**config.mk**
```make
export PLATFORM = asap7
export DESIGN_NAME = cayde_ctrl_fsm_flat
export DESIGN_NICKNAME = d
export VERILOG_FILES = /design/src/rtl/cayde_ctrl_fsm_if.sv /design/src/rtl/cayde_ctrl_fsm.sv /design/src/flat_wrapper.sv
export SDC_FILE = /design/constraint.sdc
export NUM_CORES = 1
export LEC_CHECK = 0
export ABC_AREA = 1
export BUFFER_PORTS_ARGS = -buffer_cell BUFx4_ASAP7_75t_R
export CAP_MARGIN = 25
export CORE_MARGIN = 1.2
export CORE_UTILIZATION = 55
export CORNER = WC
export CTS_CLUSTER_DIAMETER = 8
export CTS_CLUSTER_SIZE = 28
export DETAILED_ROUTE_END_ITERATION = 8
export PLACE_DENSITY_LB_ADDON = 0.2
export SETUP_SLACK_MARGIN = 10.0
export SLEW_MARGIN = 40
export SYNTH_ARGS = -nofsm -noshare
export SYNTH_HDL_FRONTEND = slang
export SYNTH_SLANG_ARGS = --single-unit
```
**constraint.sdc**
```tcl
# times in ps, capacitances in fF
create_clock -name clk -period 1220 [get_ports clk]
set_clock_uncertainty 20 [all_clocks]
set_input_delay 61 -clock clk [delete_from_list [all_inputs] [get_ports clk]]
set_output_delay 61 -clock clk [all_outputs]
set_load 0.5 [all_outputs]
```
**src/rtl/cayde_ctrl_fsm_if.sv**
```systemverilog
// Instruction/data memory req/ack handshake between the cayde sequencer and its memories.
// The sequencer is the master: it raises requests and waits for the memory acknowledges.
interface cayde_ctrl_fsm_if;
   logic imem_req;
   logic imem_ack;
   logic dmem_req;
   logic dmem_we;
   logic dmem_ack;

   modport master (
      output imem_req,
      output dmem_req,
      output dmem_we,
      input  imem_ack,
      input  dmem_ack
   );

   modport slave (
      input  imem_req,
      input  dmem_req,
      input  dmem_we,
      output imem_ack,
      output dmem_ack
   );
endinterface

```
**src/rtl/cayde_ctrl_fsm.sv**
```systemverilog
// Multi-cycle control sequencer for the cayde core: fetch, decode, execute, memory, writeback,
// with variable-latency memory handshakes and a sticky trap on illegal opcodes or timeouts.
module cayde_ctrl_fsm #(
   parameter int unsigned TIMEOUT = 16,
   parameter int unsigned CNT_W   = 32
) (
   input  logic               clk,
   input  logic               rst,
   cayde_ctrl_fsm_if.master   mem,
   input  logic               run,
   input  logic [6:0]         opcode,
   input  logic               branch_taken,
   output logic               ir_we,
   output logic               alu_src_imm,
   output logic [1:0]         wb_sel,
   output logic [1:0]         pc_sel,
   output logic               pc_we,
   output logic               reg_write,
   output logic               trap,
   output logic [1:0]         trap_cause,
   output logic [2:0]         state_o,
   output logic [CNT_W-1:0]   instret
);

   typedef enum logic [2:0] {
      StIdle   = 3'd0,
      StFetch  = 3'd1,
      StDecode = 3'd2,
      StExec   = 3'd3,
      StMem    = 3'd4,
      StWb     = 3'd5,
      StTrap   = 3'd6
   } state_e;

   typedef enum logic [2:0] {
      ClsR, ClsIalu, ClsLoad, ClsStore, ClsBranch, ClsJal, ClsLui
   } cls_e;

   localparam logic [6:0] OpR      = 7'b0110011;
   localparam logic [6:0] OpIalu   = 7'b0010011;
   localparam logic [6:0] OpLoad   = 7'b0000011;
   localparam logic [6:0] OpStore  = 7'b0100011;
   localparam logic [6:0] OpBranch = 7'b1100011;
   localparam logic [6:0] OpJal    = 7'b1101111;
   localparam logic [6:0] OpLui    = 7'b0110111;

   localparam logic [1:0] CauseIllegal = 2'd1;
   localparam logic [1:0] CauseImem    = 2'd2;
   localparam logic [1:0] CauseDmem    = 2'd3;

   // Last wait-count value before a pending request times out.
   localparam logic [7:0] LastWait = 8'(TIMEOUT - 1);

   state_e           state_q, state_d;
   cls_e             cls_q, cls_d;
   logic             taken_q, taken_d;
   logic [1:0]       cause_q, cause_d;
   logic [7:0]       wait_q, wait_d;
   logic [CNT_W-1:0] instret_q, instret_d;

   always_ff @(posedge clk or negedge rst) begin
      if (!rst) begin
         state_q   <= StIdle;
         cls_q     <= ClsR;
         taken_q   <= 1'b0;
         cause_q   <= 2'd0;
         wait_q    <= '0;
         instret_q <= '0;
      end else begin
         state_q   <= state_d;
         cls_q     <= cls_d;
         taken_q   <= taken_d;
         cause_q   <= cause_d;
         wait_q    <= wait_d;
         instret_q <= instret_d;
      end
   end

   always_comb begin
      state_d      = state_q;
      cls_d        = cls_q;
      taken_d      = taken_q;
      cause_d      = cause_q;
      wait_d       = wait_q;
      instret_d    = instret_q;
      mem.imem_req = 1'b0;
      mem.dmem_req = 1'b0;
      mem.dmem_we  = 1'b0;
      ir_we        = 1'b0;
      alu_src_imm  = 1'b0;
      wb_sel       = 2'd0;
      pc_sel       = 2'd0;
      pc_we        = 1'b0;
      reg_write    = 1'b0;
      trap         = 1'b0;

      unique case (state_q)
         StIdle: begin
            if (run) state_d = StFetch;
         end
         StFetch: begin
            mem.imem_req = 1'b1;
            if (mem.imem_ack) begin
               ir_we   = 1'b1;
               state_d = StDecode;
            end else if (wait_q == LastWait) begin
               state_d = StTrap;
               cause_d = CauseImem;
            end else begin
               wait_d = wait_q + 8'd1;
            end
         end
         StDecode: begin
            state_d = StExec;
            case (opcode)
               OpR:      cls_d = ClsR;
               OpIalu:   cls_d = ClsIalu;
               OpLoad:   cls_d = ClsLoad;
               OpStore:  cls_d = ClsStore;
               OpBranch: cls_d = ClsBranch;
               OpJal:    cls_d = ClsJal;
               OpLui:    cls_d = ClsLui;
               default: begin
                  state_d = StTrap;
                  cause_d = CauseIllegal;
               end
            endcase
         end
         StExec: begin
            alu_src_imm = (cls_q == ClsIalu) || (cls_q == ClsLoad) ||
                          (cls_q == ClsStore) || (cls_q == ClsLui);
            if (cls_q == ClsBranch) taken_d = branch_taken;
            state_d = ((cls_q == ClsLoad) || (cls_q == ClsStore)) ? StMem : StWb;
         end
         StMem: begin
            mem.dmem_req = 1'b1;
            mem.dmem_we  = (cls_q == ClsStore);
            alu_src_imm  = 1'b1;
            if (mem.dmem_ack) begin
               state_d = StWb;
            end else if (wait_q == LastWait) begin
               state_d = StTrap;
               cause_d = CauseDmem;
            end else begin
               wait_d = wait_q + 8'd1;
            end
         end
         StWb: begin
            pc_we     = 1'b1;
            reg_write = (cls_q != ClsStore) && (cls_q != ClsBranch);
            if (cls_q == ClsLoad)     wb_sel = 2'd1;
            else if (cls_q == ClsJal) wb_sel = 2'd2;
            if (cls_q == ClsJal)                   pc_sel = 2'd2;
            else if (cls_q == ClsBranch && taken_q) pc_sel = 2'd1;
            instret_d = instret_q + CNT_W'(1);
            state_d   = run ? StFetch : StIdle;
         end
         StTrap: begin
            trap = 1'b1;
         end
         default: begin
            state_d = StIdle;
         end
      endcase

      // Every state entry starts a fresh timeout window.
      if (state_d != state_q) wait_d = '0;
   end

   assign trap_cause = cause_q;
   assign state_o    = state_q;
   assign instret    = instret_q;

endmodule

```
**src/flat_wrapper.sv**
```systemverilog
// flat-port wrapper written by rule: the top's interface ports become plain ports
module cayde_ctrl_fsm_flat 
#(
   parameter int unsigned TIMEOUT = 16,
   parameter int unsigned CNT_W   = 32
)
  (clk, rst, run, opcode, branch_taken, ir_we, alu_src_imm, wb_sel, pc_sel, pc_we, reg_write, trap, trap_cause, state_o, instret, mem_imem_req, mem_dmem_req, mem_dmem_we, mem_imem_ack, mem_dmem_ack);
  cayde_ctrl_fsm_if mem_i ();
  input  logic clk;
  input  logic rst;
  input  logic run;
  input  logic [6:0] opcode;
  input  logic branch_taken;
  output logic ir_we;
  output logic alu_src_imm;
  output logic [1:0] wb_sel;
  output logic [1:0] pc_sel;
  output logic pc_we;
  output logic reg_write;
  output logic trap;
  output logic [1:0] trap_cause;
  output logic [2:0] state_o;
  output logic [CNT_W-1:0] instret;
  output wire logic [$bits(mem_i.imem_req)-1:0] mem_imem_req;
  output wire logic [$bits(mem_i.dmem_req)-1:0] mem_dmem_req;
  output wire logic [$bits(mem_i.dmem_we)-1:0] mem_dmem_we;
  input wire logic [$bits(mem_i.imem_ack)-1:0] mem_imem_ack;
  input wire logic [$bits(mem_i.dmem_ack)-1:0] mem_dmem_ack;
  assign mem_imem_req = mem_i.imem_req;
  assign mem_dmem_req = mem_i.dmem_req;
  assign mem_dmem_we = mem_i.dmem_we;
  assign mem_i.imem_ack = mem_imem_ack;
  assign mem_i.dmem_ack = mem_dmem_ack;
  cayde_ctrl_fsm #(.TIMEOUT(TIMEOUT), .CNT_W(CNT_W)) u_core (.clk(clk), .rst(rst), .mem(mem_i), .run(run), .opcode(opcode), .branch_taken(branch_taken), .ir_we(ir_we), .alu_src_imm(alu_src_imm), .wb_sel(wb_sel), .pc_sel(pc_sel), .pc_we(pc_we), .reg_write(reg_write), .trap(trap), .trap_cause(trap_cause), .state_o(state_o), .instret(instret));
endmodule
```
Yosys cells after proc, flatten, opt, wreduce, memory -nomap -nowiden
Cells that the tools add are included.
- mux-type cells: 35
- reductions and logical operators: 15
- add/subtract/negate cells: 2
- equal/unequal tests: 30
- operators by type and width (kind ; count):
    $pmux 3 s7 ; 2
    $add 32x1->32 const B ; 1
    $mux 8 ; 4
    $eq 7x6->1 const B ; 3
    $mux 2 ; 10
    $eq 3x3->1 const B ; 6
    $pmux 8 s2 ; 1
    $mux 3 ; 5
    $eq 7x7->1 const B ; 2
    $eq 3x2->1 const B ; 4
    $mux 1 ; 11
    $ne 3x2->1 const B ; 3
    $add 8x1->8 const B ; 1
    $eq 8x4->1 const B ; 1
    $eq 7x2->1 const B ; 1
    $eq 7x5->1 const B ; 1
    $reduce_bool 7->1 ; 1
    $reduce_or 7->1 ; 1
    $eq 3x1->1 const B ; 2
    $ne 2x2->1 const B ; 3
    $pmux 2 s3 ; 1
    $reduce_and 6->1 ; 1
    $reduce_bool 3->1 ; 2
    $logic_or 1x1->1 ; 4
    8 further kinds ; 11
- input bits: 13
- output and inout bits: 49
- logic and storage cells: 88
- register bits: 49

Logic depth before layout (Yosys ltp)
Gate-level depths: netlist of run 1.
- depth after elaboration: 7
- depth in mapped cells: 12
- gate-level depth less buffers: 10

Worst setup path after synthesis of run 1
No wires, ideal clock.
- kind: register to register
- from: register u_core.state_q[2] (netlist: u_core.state_o[2])
- to: register u_core.instret_q[7] (netlist: u_core.instret[7])
- clock period less this slack: 486.0 ps
- stages on the path, launching flop included: 8
- path buffers: 1
- slack: 734.0 ps
- required time: 1165.6 ps
- data arrival time: 431.6 ps
- setup time: 34.4 ps
- path through: DFFASRHQNx1 INVx5 AND3x1 BUFx3 AND3x1 NAND2x1 OR3x1 XOR2x2
- cells in the longest elaborated chain, start to end: 1
- RTL lines (item ; line ; source):
    from (decl) ; cayde_ctrl_fsm.sv:54 ; state_e state_q, state_d;
    from (signal assigned) ; cayde_ctrl_fsm.sv:63 ; state_q <= StIdle;
    from (signal assigned) ; cayde_ctrl_fsm.sv:70 ; state_q <= state_d;
    $eq 3x3->1 ; cayde_ctrl_fsm.sv:97 ; unique case (state_q)
    to (signal assigned) ; cayde_ctrl_fsm.sv:75 ; instret_q <= instret_d;
    to (decl) ; cayde_ctrl_fsm.sv:59 ; logic [CNT_W-1:0] instret_q, instret_d;
Every way passes these cells.
A chain may end at the register's enable or synchronous reset.

Worst setup path after layout of run 1
- from: register u_core.state_q[0] (netlist: u_core.state_o[0])
- to: output reg_write
- cells in the longest elaborated chain, start to end: 2
- RTL lines (item ; line ; source):
    $eq 3x3->1 ; cayde_ctrl_fsm.sv:97 ;
    $mux 1 ; cayde_ctrl_fsm.sv:97 ;
    to (decl) ; flat_wrapper.sv:19 ; output logic reg_write;
Every way passes these cells.

==> impl_results.md, run 1 <==
- Tcrit/Tclk final: 49.10%
- R2r startpoint: u_core.state_o[0]
- Area after DPL: 59.25 sq um
- CP Class: flip-flop to output pin
- CTS tree: done
- Worst Setup End Kind: output pin
- Layout Nets: 502
- Post-Route Setup TNS: 0 ps
- Hold slack: 1.668 ps
- Initial Utilization: 57.71%
- Worst setup SP type: flip-flop
- Skew-Pair Late Insertion Delay: 87 ps
- Status: completed
- Yosys warning total: 1
- Cells after Synth: 376
- Min-delay worst type: primary input to flip-flop
- R2R Path End: u_core.instret[31]
- Highest Clock Rate: 1669 MHz
- Filler cell count: 503
- Hold wc startpoint: mem_imem_ack
- Area leader, netlist: DFFASRHQNx1
- Clock-pin slew on the worst setup and hold paths: 71 ps
- Adder-Cell Fraction of Synth Area: 0%
- Slew Limit Headroom: 45.71%
- Synth Cell Area: 50.07 sq um
- Drt pass-1 iters: 4
- GRT M2 Usage: 16.87%
- H-tree levels: 2
- Post-synthesis xor/xnor area fraction: 8.707%
- Grt M4 use: 2.490%
- Layout cell share with drive strength beyond 1: 30.20%
- Global route overflow: 0
- Synth Flop Type: DFFASRHQNx1
- Pwr per Cell Area: 2037 nW/um^2
- M3 usage: 16.11%
- Vias in the first global route: 3258
- Commonest cells after routing, fill and taps aside: INVx1 (63), BUFx4 (61), DFFASRHQNx1 (49), TIEHIx1 (49), NOR2x1 (48)
- Buffers added on ports: 61
- Leak: 722.2 nW
- Max IR drop VDD: 0.9865 mV
- DRC errors left: 0
- RSZ-0062 raised after global routing: no
- FF+latch count, synth: 49
- Reg2Reg Setup Slack: 636 ps
- Avg Cell Area, Syn: 0.1332 sq um
- Worst slew pin tran: 173.7 ps
- WP data required: 1139 ps
- Die area: 142.6 sq um
- Ports: 62
- Worst r2r path cells: 8
- Post-synth top area share: 37.10%
- Ys async rst share: 100.0%
- P&R area growth vs syn: 21.49%
- Register area share after synthesis: 37.10%
- DRT Wirelength: 868 um
- # diodes: 0
- CTS Root Cell: BUFx2
- Antenna Violating Nets Remaining: 0
- Hold endpoint: u_core.state_o[2]
- Post-route minimum period: 599.0 ps
- Min-Delay Path Depth: 4
- CTS Buf Count: 5
- Initial DRC Count: 73
- Via count: 3378
- Row count: 34
- Hold Fails Final Rpt: 0
- Worst Path Arrival: 518 ps
- Post-synthesis compound-gate area fraction: 9.959%
- Top post-synthesis cells by area: DFFASRHQNx1 (37%), NOR2x1 (8.4%), XOR2x2 (8.0%)
- Clock sinks: 49
- Largest net degree at the start of global routing: 50
- Post-CTS Resized: 0
- Wl on M2: 325 um
- Die W: 11.94 um
- Vias per cell: 6.054
- M4 WL post-DR: 73 um
- Die Y: 11.94 um
- WL M3: 435 um
- Total core area: 86.75 sq um
- Gpl congestion: 0.5374
- Util after Layout: 70.12%
- Pins Over Slew Limit: 0
- Cell variety after synth: 36
- Dpl hpwl: 684.3 um
- Max-cap viol count: 0
- Final setup fails: 0
- Dpl ws: 645.7 ps
- Finished layout cell area: 60.83 sq um
- Busiest grt layer: M2
- Post-synthesis simple-gate area fraction: 34.97%
- Main combinational cell family by area after synthesis: simple AND/OR/NAND/NOR gates
- Clock buffer depth: 2
- First-pass GRT wire length: 1450 um
- Commonest non-fill, non-tap cell in the layout: INVx1
- Post-DR wirelength/cell: 1.556 um
- Final WS setup: 621.0 ps
- CP max FO: 21
- GR Util All Layers: 7.688%
## cells by family (layout without fill, tap and decap cells)
kind of cell,Yosys count,after routing
buffers and inverters,81,147
AOI/OAI and AO/OA,46,46
DFF,49,49
xor gates and xnor gates,27,27
and+or+nand+nor,172,172
other,1,49
## per-stage QoR
step / power, mW / instances
6_report: 0.1239 / 558
5_1_grt: 0.1295 / 558
4_1_cts: 0.1242 / 553
3_5_place_dp: 0.1034 / 544
3_3_place_gp: 0.1029 / 544
2_1_floorplan: 0.09092 / 424
## registers in the layout (all words and copies together) (netlist names)
| name | cells |
|---|---|
| u_core.taken_q | 1 |
| u_core.wait_q | 8 |
| u_core.instret | 32 |
| u_core.cls_q | 3 |
| u_core.state_o | 3 |
| u_core.trap_cause | 2 |
## per-layer routing
metal  up-vias  share of wire (%)
M2        1841                 37
M3         161                 50
M1        1340                  -
M7           -                  0
M5           0                3.8
M6           0                  0
M4          36                8.4
## cell type report
class | count | area, sq um | area share (%)
clock inverter | 1 | 0.1021 | 0.1678
clock buffer | 7 | 0.7436 | 1.222
timing repair buffer | 68 | 7.028 | 11.55
tie | 49 | 2.143 | 3.523
inverter | 71 | 3.397 | 5.585
sequential | 49 | 18.57 | 30.54
multi-input combinational | 245 | 26.86 | 44.15
tap | 68 | 1.983 | 3.260
## Yosys cell counts, types with 4 or more instances
library cell,number
AND3x2,7
AOI21x1,9
OR4x1,4
OR3x1,4
AO21x1,10
NAND2x1,40
NOR2x2,4
INVx1,63
OAI21x1,15
BUFx2,6
NAND2x2,4
XOR2x2,25
NAND3x1,16
INVx2,4
AND2x2,12
NOR2x1,48
DFFASRHQNx1,49
AND3x1,21
NOR3x1,7
OA21x2,8
## power breakdown
part	total (mW)	switching, mW	internal [mW]
clock	0.0211	0.0124	0.00867
sequential	0.0374	0.00690	0.0304
combinational	0.0654	0.0357	0.0291
total	0.124	0.0549	0.0682
## worst max-delay path, cell delays in order (launching register included)
cell and delay, ps:
DFFASRHQNx1 172, INVx8 30, AND3x1 31, BUFx2 72, OA211x2 84, BUFx4 41
## repair_timing
item	in CTS	in global routing
hold endpoints to repair	49	19
hold buffers	1	3
setup buffers	0	0
setup endpoints to repair	0	0
## worst max-delay path by stage
stage | from | endpoint | slack [ps] | cells past startpoint
2_1_floorplan | u_core.state_o[2] | u_core.instret[7] | 734 | 7
3_3_place_gp | u_core.state_o[0] | u_core.instret[14] | 655 | 9
3_5_place_dp | u_core.state_o[0] | u_core.instret[31] | 646 | 8
4_1_cts | u_core.state_o[0] | reg_write | 617 | 5
5_1_grt | u_core.state_o[0] | wb_sel[1] | 596 | 5
6_report | u_core.state_o[0] | reg_write | 621 | 5
(Power assumes the default switching activity.)
==> run 2: changes to the inputs <==
--- a/config.mk
+++ b/config.mk
@@ -9,7 +9,7 @@
 export BUFFER_PORTS_ARGS = -buffer_cell BUFx4_ASAP7_75t_R
 export CAP_MARGIN = 25
 export CORE_MARGIN = 1.2
-export CORE_UTILIZATION = 55
+export CORE_UTILIZATION = 52
 export CORNER = WC
 export CTS_CLUSTER_DIAMETER = 8
 export CTS_CLUSTER_SIZE = 28
==> constraint.sdc (replaced) <==
# times in ps, capacitances in fF
create_clock -name clk -period 500 [get_ports clk]
set_clock_uncertainty 20 [all_clocks]
set_input_delay 25 -clock clk [delete_from_list [all_inputs] [get_ports clk]]
set_output_delay 25 -clock clk [all_outputs]
set_load 0.5 [all_outputs]
==> run 2 against run 1 <==
Effect of this change:
- clock power grew 110%
- cell area rose by 2.8%
- final cell count increased by 4.8%
- critical path depth increased by 3
- worst hold slack better by 14 ps
- worst setup slack worse by 600 ps
- wire length rose by 1.4%
- total power increased by 150%
- clock-buffer cell count unchanged
- sequential share of layout area shrank 0.83 points
- global-route usage fell by 0.20 points
- via count increased by 3.1%
- largest power group unchanged
==> impl_results.md, run 2 (same netlist as run 1, synthesis figures left out) <==
- Status: completed
- Die area: 149.1 sq um
- H-tree levels: 2
- CTS tree: done
- Commonest cells after routing, fill and taps aside: INVx1 (63), BUFx4 (61), DFFASRHQNx1 (49), TIEHIx1 (49), NOR2x1 (48)
- Global route overflow: 0
- Pins Over Slew Limit: 0
- Ports: 62
- Antenna Violating Nets Remaining: 0
- Layout Nets: 527
- Highest Clock Rate: 2092 MHz
- Die W: 12.21 um
- Slowest CP cell: DFFASRHQNx1
- CP max FO: 7
- Clock-pin slew on the worst setup and hold paths: 63 ps
- First-pass GRT wire length: 1512 um
- Max-cap viol count: 0
- Post-route insts no fill: 585
- Hold Fails Final Rpt: 0
- Worst path buffer plus inverter count: 1
- Cell repeated most along the worst path: NAND2x1
- Worst setup SP type: flip-flop
- Filler cell count: 504
- Worst Path Arrival: 518 ps
- WP data required: 540 ps
- WL M3: 448 um
- Min-delay worst type: primary input to flip-flop
- Post-DR wirelength/cell: 1.504 um
- Tcrit/Tclk final: 95.60%
- DRT Wirelength: 880 um
- Drt pass-1 iters: 2
- Top Family by Delay on Critical Path: simple AND/OR/NAND/NOR gates
- Row count: 35
- Leak: 751.5 nW
- CTS Root Cell: BUFx2
- Post-route minimum period: 478.0 ps
- Skew-Pair Late Insertion Delay: 86 ps
- Wl on M2: 333 um
- # diodes: 0
- Total core area: 91.85 sq um
- Via count: 3483
- GR Util All Layers: 7.486%
- Worst Setup End Kind: flip-flop
- Hold slack: 15.26 ps
- CTS Buf Count: 5
- Final setup fails: 0
- Post-Route Setup TNS: 0 ps
- Vias in the first global route: 3373
- Initial DRC Count: 81
- Finished layout cell area: 62.52 sq um
- RSZ-0062 raised after global routing: yes
- Reg area: 18.57 sq um
- CP Class: flip-flop to flip-flop
- Largest register FFs: 32
- Gpl congestion: 0.5462
- Layout cell share with drive strength beyond 1: 33.79%
- Initial Utilization: 54.51%
- Worst path max stage delay: 107 ps
- Slew Limit Headroom: 65.68%
- P&R area growth vs syn: 24.87%
- M4 WL post-DR: 70 um
- Clock sinks: 49
- Max IR drop VDD: 2.438 mV
- Pwr per Cell Area: 4917 nW/um^2
- Commonest non-fill, non-tap cell in the layout: INVx1
- Worst slew pin tran: 109.8 ps
- Die Y: 12.21 um
- Worst path cell trace: BUFx2 > XOR2x2 > AND2x2 > NAND2x1 > NOR2x2 > NAND2x1 > XOR2x1 > AND3x2
- Largest net degree at the start of global routing: 50
- Buffers added on ports: 61
- Clock buffer depth: 2
- Vias per cell: 5.954
- DRC errors left: 0
- Area after DPL: 60.35 sq um
- Multi-input logic area: 26.87 sq um
- Dpl hpwl: 701.5 um
- Cell total after placement: 559
- Power, Total: 0.3074 mW
-- run 2: cell count changes in the layout (fill, tap and decap cells not counted), sizes merged --
cell  previous run  this run
BUF             75       100
-- run 2: area by class of cell --
class	count	area share (%)
tie cells	49	3.428
multi-input cells	245	42.98
clock inverters	1	0.1166
clock buffers	7	0.9795
well taps	70	3.265
flip-flops and latches	49	29.71
inverters	71	5.434
repair buffers	93	14.09
-- run 2: worst min-delay path, cell delays in order --
cell and delay (ps):
BUFx4 36, AND3x1 30, AO32x1 30, AO21x1 31
-- run 2: metrics by stage --
stage	worst slack (ps)	utilization, %
2_1_floorplan	13.96	-
6_report	22.00	68.06
5_1_grt	4.914	68.06
4_1_cts	13.29	67.78
3_5_place_dp	4.615	65.70
3_3_place_gp	10.96	65.70
-- run 2: final timing paths --
kind                                      startpoint                    to  slack (ps)  cells after the start
min in group asynchronous                        rst    u_core.instret[28]          19                      5
max in group asynchronous                        rst     u_core.instret[1]         396                      5
worst max-delay path               u_core.state_o[2]      u_core.wait_q[6]          22                      8
worst max register to register     u_core.state_o[2]      u_core.wait_q[6]          22                      8
worst min-delay path                       opcode[6]       u_core.cls_q[0]          15                      4
worst min register to register  u_core.trap_cause[0]  u_core.trap_cause[0]          61                      1
-- run 2: layer usage --
metal  up-vias  GRT usage [%]  share of wire (%)
M7           -              0                  0
M6           0              0                  0
M5           0          1.810                3.2
M4          33          2.262                8.0
M3         168          15.96                 51
M2        1892          16.28                 38
M1        1390              -                  -
-- run 2: repair_timing --
item                                    in CTS  in global routing
hold buffers                                13                  0
pin swaps                                    0                  1
hold endpoints to repair                    54                  0
endpoints found under the setup margin      11                 11
setup buffers                                2                  3
-- run 2: report_power, final --
group          switching [mW]  internal (mW)  total (mW)
logic                  0.0983         0.0810       0.180
registers             0.00930         0.0743      0.0836
clock network          0.0283         0.0156      0.0438
total                   0.136          0.171       0.307
==> run 3: changes to the inputs <==
--- a/config.mk
+++ b/config.mk
@@ -6,7 +6,7 @@
 export NUM_CORES = 1
 export LEC_CHECK = 0
 export ABC_AREA = 1
-export BUFFER_PORTS_ARGS = -buffer_cell BUFx4_ASAP7_75t_R
+export BUFFER_PORTS_ARGS = -buffer_cell BUFx2_ASAP7_75t_R
 export CAP_MARGIN = 25
 export CORE_MARGIN = 1.2
 export CORE_UTILIZATION = 52
==> constraint.sdc (replaced) <==
# times in ps, capacitances in fF
create_clock -name clk -period 430 [get_ports clk]
set_clock_uncertainty 20 [all_clocks]
set_input_delay 21.5 -clock clk [delete_from_list [all_inputs] [get_ports clk]]
set_output_delay 21.5 -clock clk [all_outputs]
set_load 0.5 [all_outputs]
==> run 3 against run 2 <==
Effect of this change:
- the run now ends with setup timing unresolved
- non-clock buffer count increased by 77
- utilization increased by 7.5 points
- clock-buffer cell count decreased by 1
- largest power group unchanged
- wire length increased by 11%
- final cell count increased by 13%
- via count increased by 8.5%
- largest cell class unchanged
==> impl_results.md, run 3 (same netlist as run 1, synthesis figures left out) <==
- Status: finished, violations left
- Failing checks: setup timing
- GR Util All Layers: 8.087%
- First-pass GRT wire length: 1615 um
- Vias per cell: 5.717
- Die area: 149.1 sq um
- Commonest cells after routing, fill and taps aside: BUFx2 (137), INVx1 (58), DFFASRHQNx1 (49), TIEHIx1 (49), NOR2x1 (43)
- CTS tree: done
- Area after DPL: 63.77 sq um
- Worst r2r path cells: 9
- Antenna Violating Nets Remaining: 0
- Worst setup SP type: flip-flop
- Post-route minimum period: 471.7 ps
- Hold endpoint: u_core.cls_q[1]
- Hold Fails Final Rpt: 0
- Highest Clock Rate: 2120 MHz
- Post-Route Setup TNS: -799.0 ps
- Skew-Pair Late Insertion Delay: 86 ps
- CTS Buf Count: 5
- Tcrit/Tclk final: 109.7%
- Post-route insts no fill: 661
- Min-delay worst type: primary input to flip-flop
- Reg2Reg Setup Slack: -42 ps
- CP startpoint: u_core.state_o[0]
- Worst slew pin tran: 129.3 ps
- Cell total after placement: 619
- Power, Total: 0.4268 mW
- R2R Path End: u_core.wait_q[0]
- Layout cell share with drive strength beyond 1: 45.69%
- Commonest non-fill, non-tap cell in the layout: BUFx2
- Gpl congestion: 0.5554
- Min-Delay Path Depth: 5
- Dpl hpwl: 794.2 um
- Hold slack: 2.090 ps
- Vias in the first global route: 3779
- Final setup fails: 33
- WP data required: 468 ps
- Ports: 62
- Pins Over Slew Limit: 0
- Clock-pin slew on the worst setup and hold paths: 63 ps
- Row count: 35
- R2r startpoint: u_core.state_o[0]
- Die Y: 12.21 um
- Buffers added on ports: 61
- CP max FO: 7
- Max-cap viol count: 0
- Finished layout cell area: 69.43 sq um
- Hold wc startpoint: opcode[3]
- Drt pass-1 iters: 3
- Post-DR wirelength/cell: 1.484 um
- Via count: 3779
- Final WS setup: -41.65 ps
- Worst Path Arrival: 509 ps
- H-tree levels: 2
- Worst Setup End Kind: flip-flop
- # diodes: 0
- Leak: 883.0 nW
- Max IR drop VDD: 3.218 mV
- Total core area: 91.85 sq um
- Clock buffer depth: 2
- Largest register FFs: 32
- Largest net degree at the start of global routing: 31
- CP Class: flip-flop to flip-flop
- Pwr per Cell Area: 6147 nW/um^2
- P&R area growth vs syn: 38.67%
- RSZ-0062 raised after global routing: yes
- Die W: 12.21 um
- Layout Nets: 604
- DRT Wirelength: 981 um
- Global route overflow: 0
- CTS Root Cell: BUFx2
- Initial Utilization: 54.51%
- DRC errors left: 0
- Slew Limit Headroom: 59.58%
- Clock sinks: 49
- Initial DRC Count: 71
[run 3: cell count changes in the layout (fill, tap and decap cells not counted), sizes merged]
cell  delta
BUF     +76
[run 3: worst max-delay path, stage by stage (launching register included)]
cell and delay [ps]:
DFFASRHQNx1 122, BUFx6f 43, INVx8 11, AND3x4 44, NAND2x2 20, NAND2x2 25
NOR2x2 36, BUFx3 38, XOR2x2 46, AND3x2 38
[run 3: how the worst max path moves through the flow]
stage                             endpoint  slack (ps)  cells after the start
final                     u_core.wait_q[0]         -42                      9
after global routing           alu_src_imm         -52                      7
after CTS                        reg_write         -40                      7
after detailed placement  u_core.wait_q[6]         -42                      9
after global placement    u_core.wait_q[6]         -33                      9
after floorplan           u_core.wait_q[4]         -39                      9
[run 3: metal layers]
metal	track usage (%)	routed length [um]	vias up
M1	-	-	1542
M2	16.44	346	2029
M3	18.34	528	172
M4	2.209	79	36
M5	2.002	27	0
M6	0	0	0
M7	0	0	-
[run 3: through the flow]
stage | setup slack (ps) | util (%)
floorplan | -38.50 | -
global placement | -33.26 | 69.43
detailed placement | -41.67 | 69.43
CTS | -40.08 | 73.56
global route | -52.21 | 75.59
finish | -41.65 | 75.59
[run 3: power breakdown]
part	switching [mW]	internal [mW]
sequential	0.00919	0.0863
clock	0.0326	0.0179
combinational	0.137	0.143
[run 3: timing repair]
action | CTS | global route
pin swaps | 20 | 25
setup endpoints to repair | 42 | 50
endpoints found under the hold margin | 23 | 1
hold buffers | 11 | 1
resized for setup | 37 | 29
setup buffers | 16 | 9
[run 3: area by class of cell]
class,instances,area [sq um]
fillers,455,22.42
clock inverters,1,0.07290
multi-input cells,245,28.27
flip-flops and latches,49,18.57
clock buffers,6,0.5686
well taps,70,2.041
repair buffers,170,14.20
inverters,71,3.558
tie cells,49,2.143
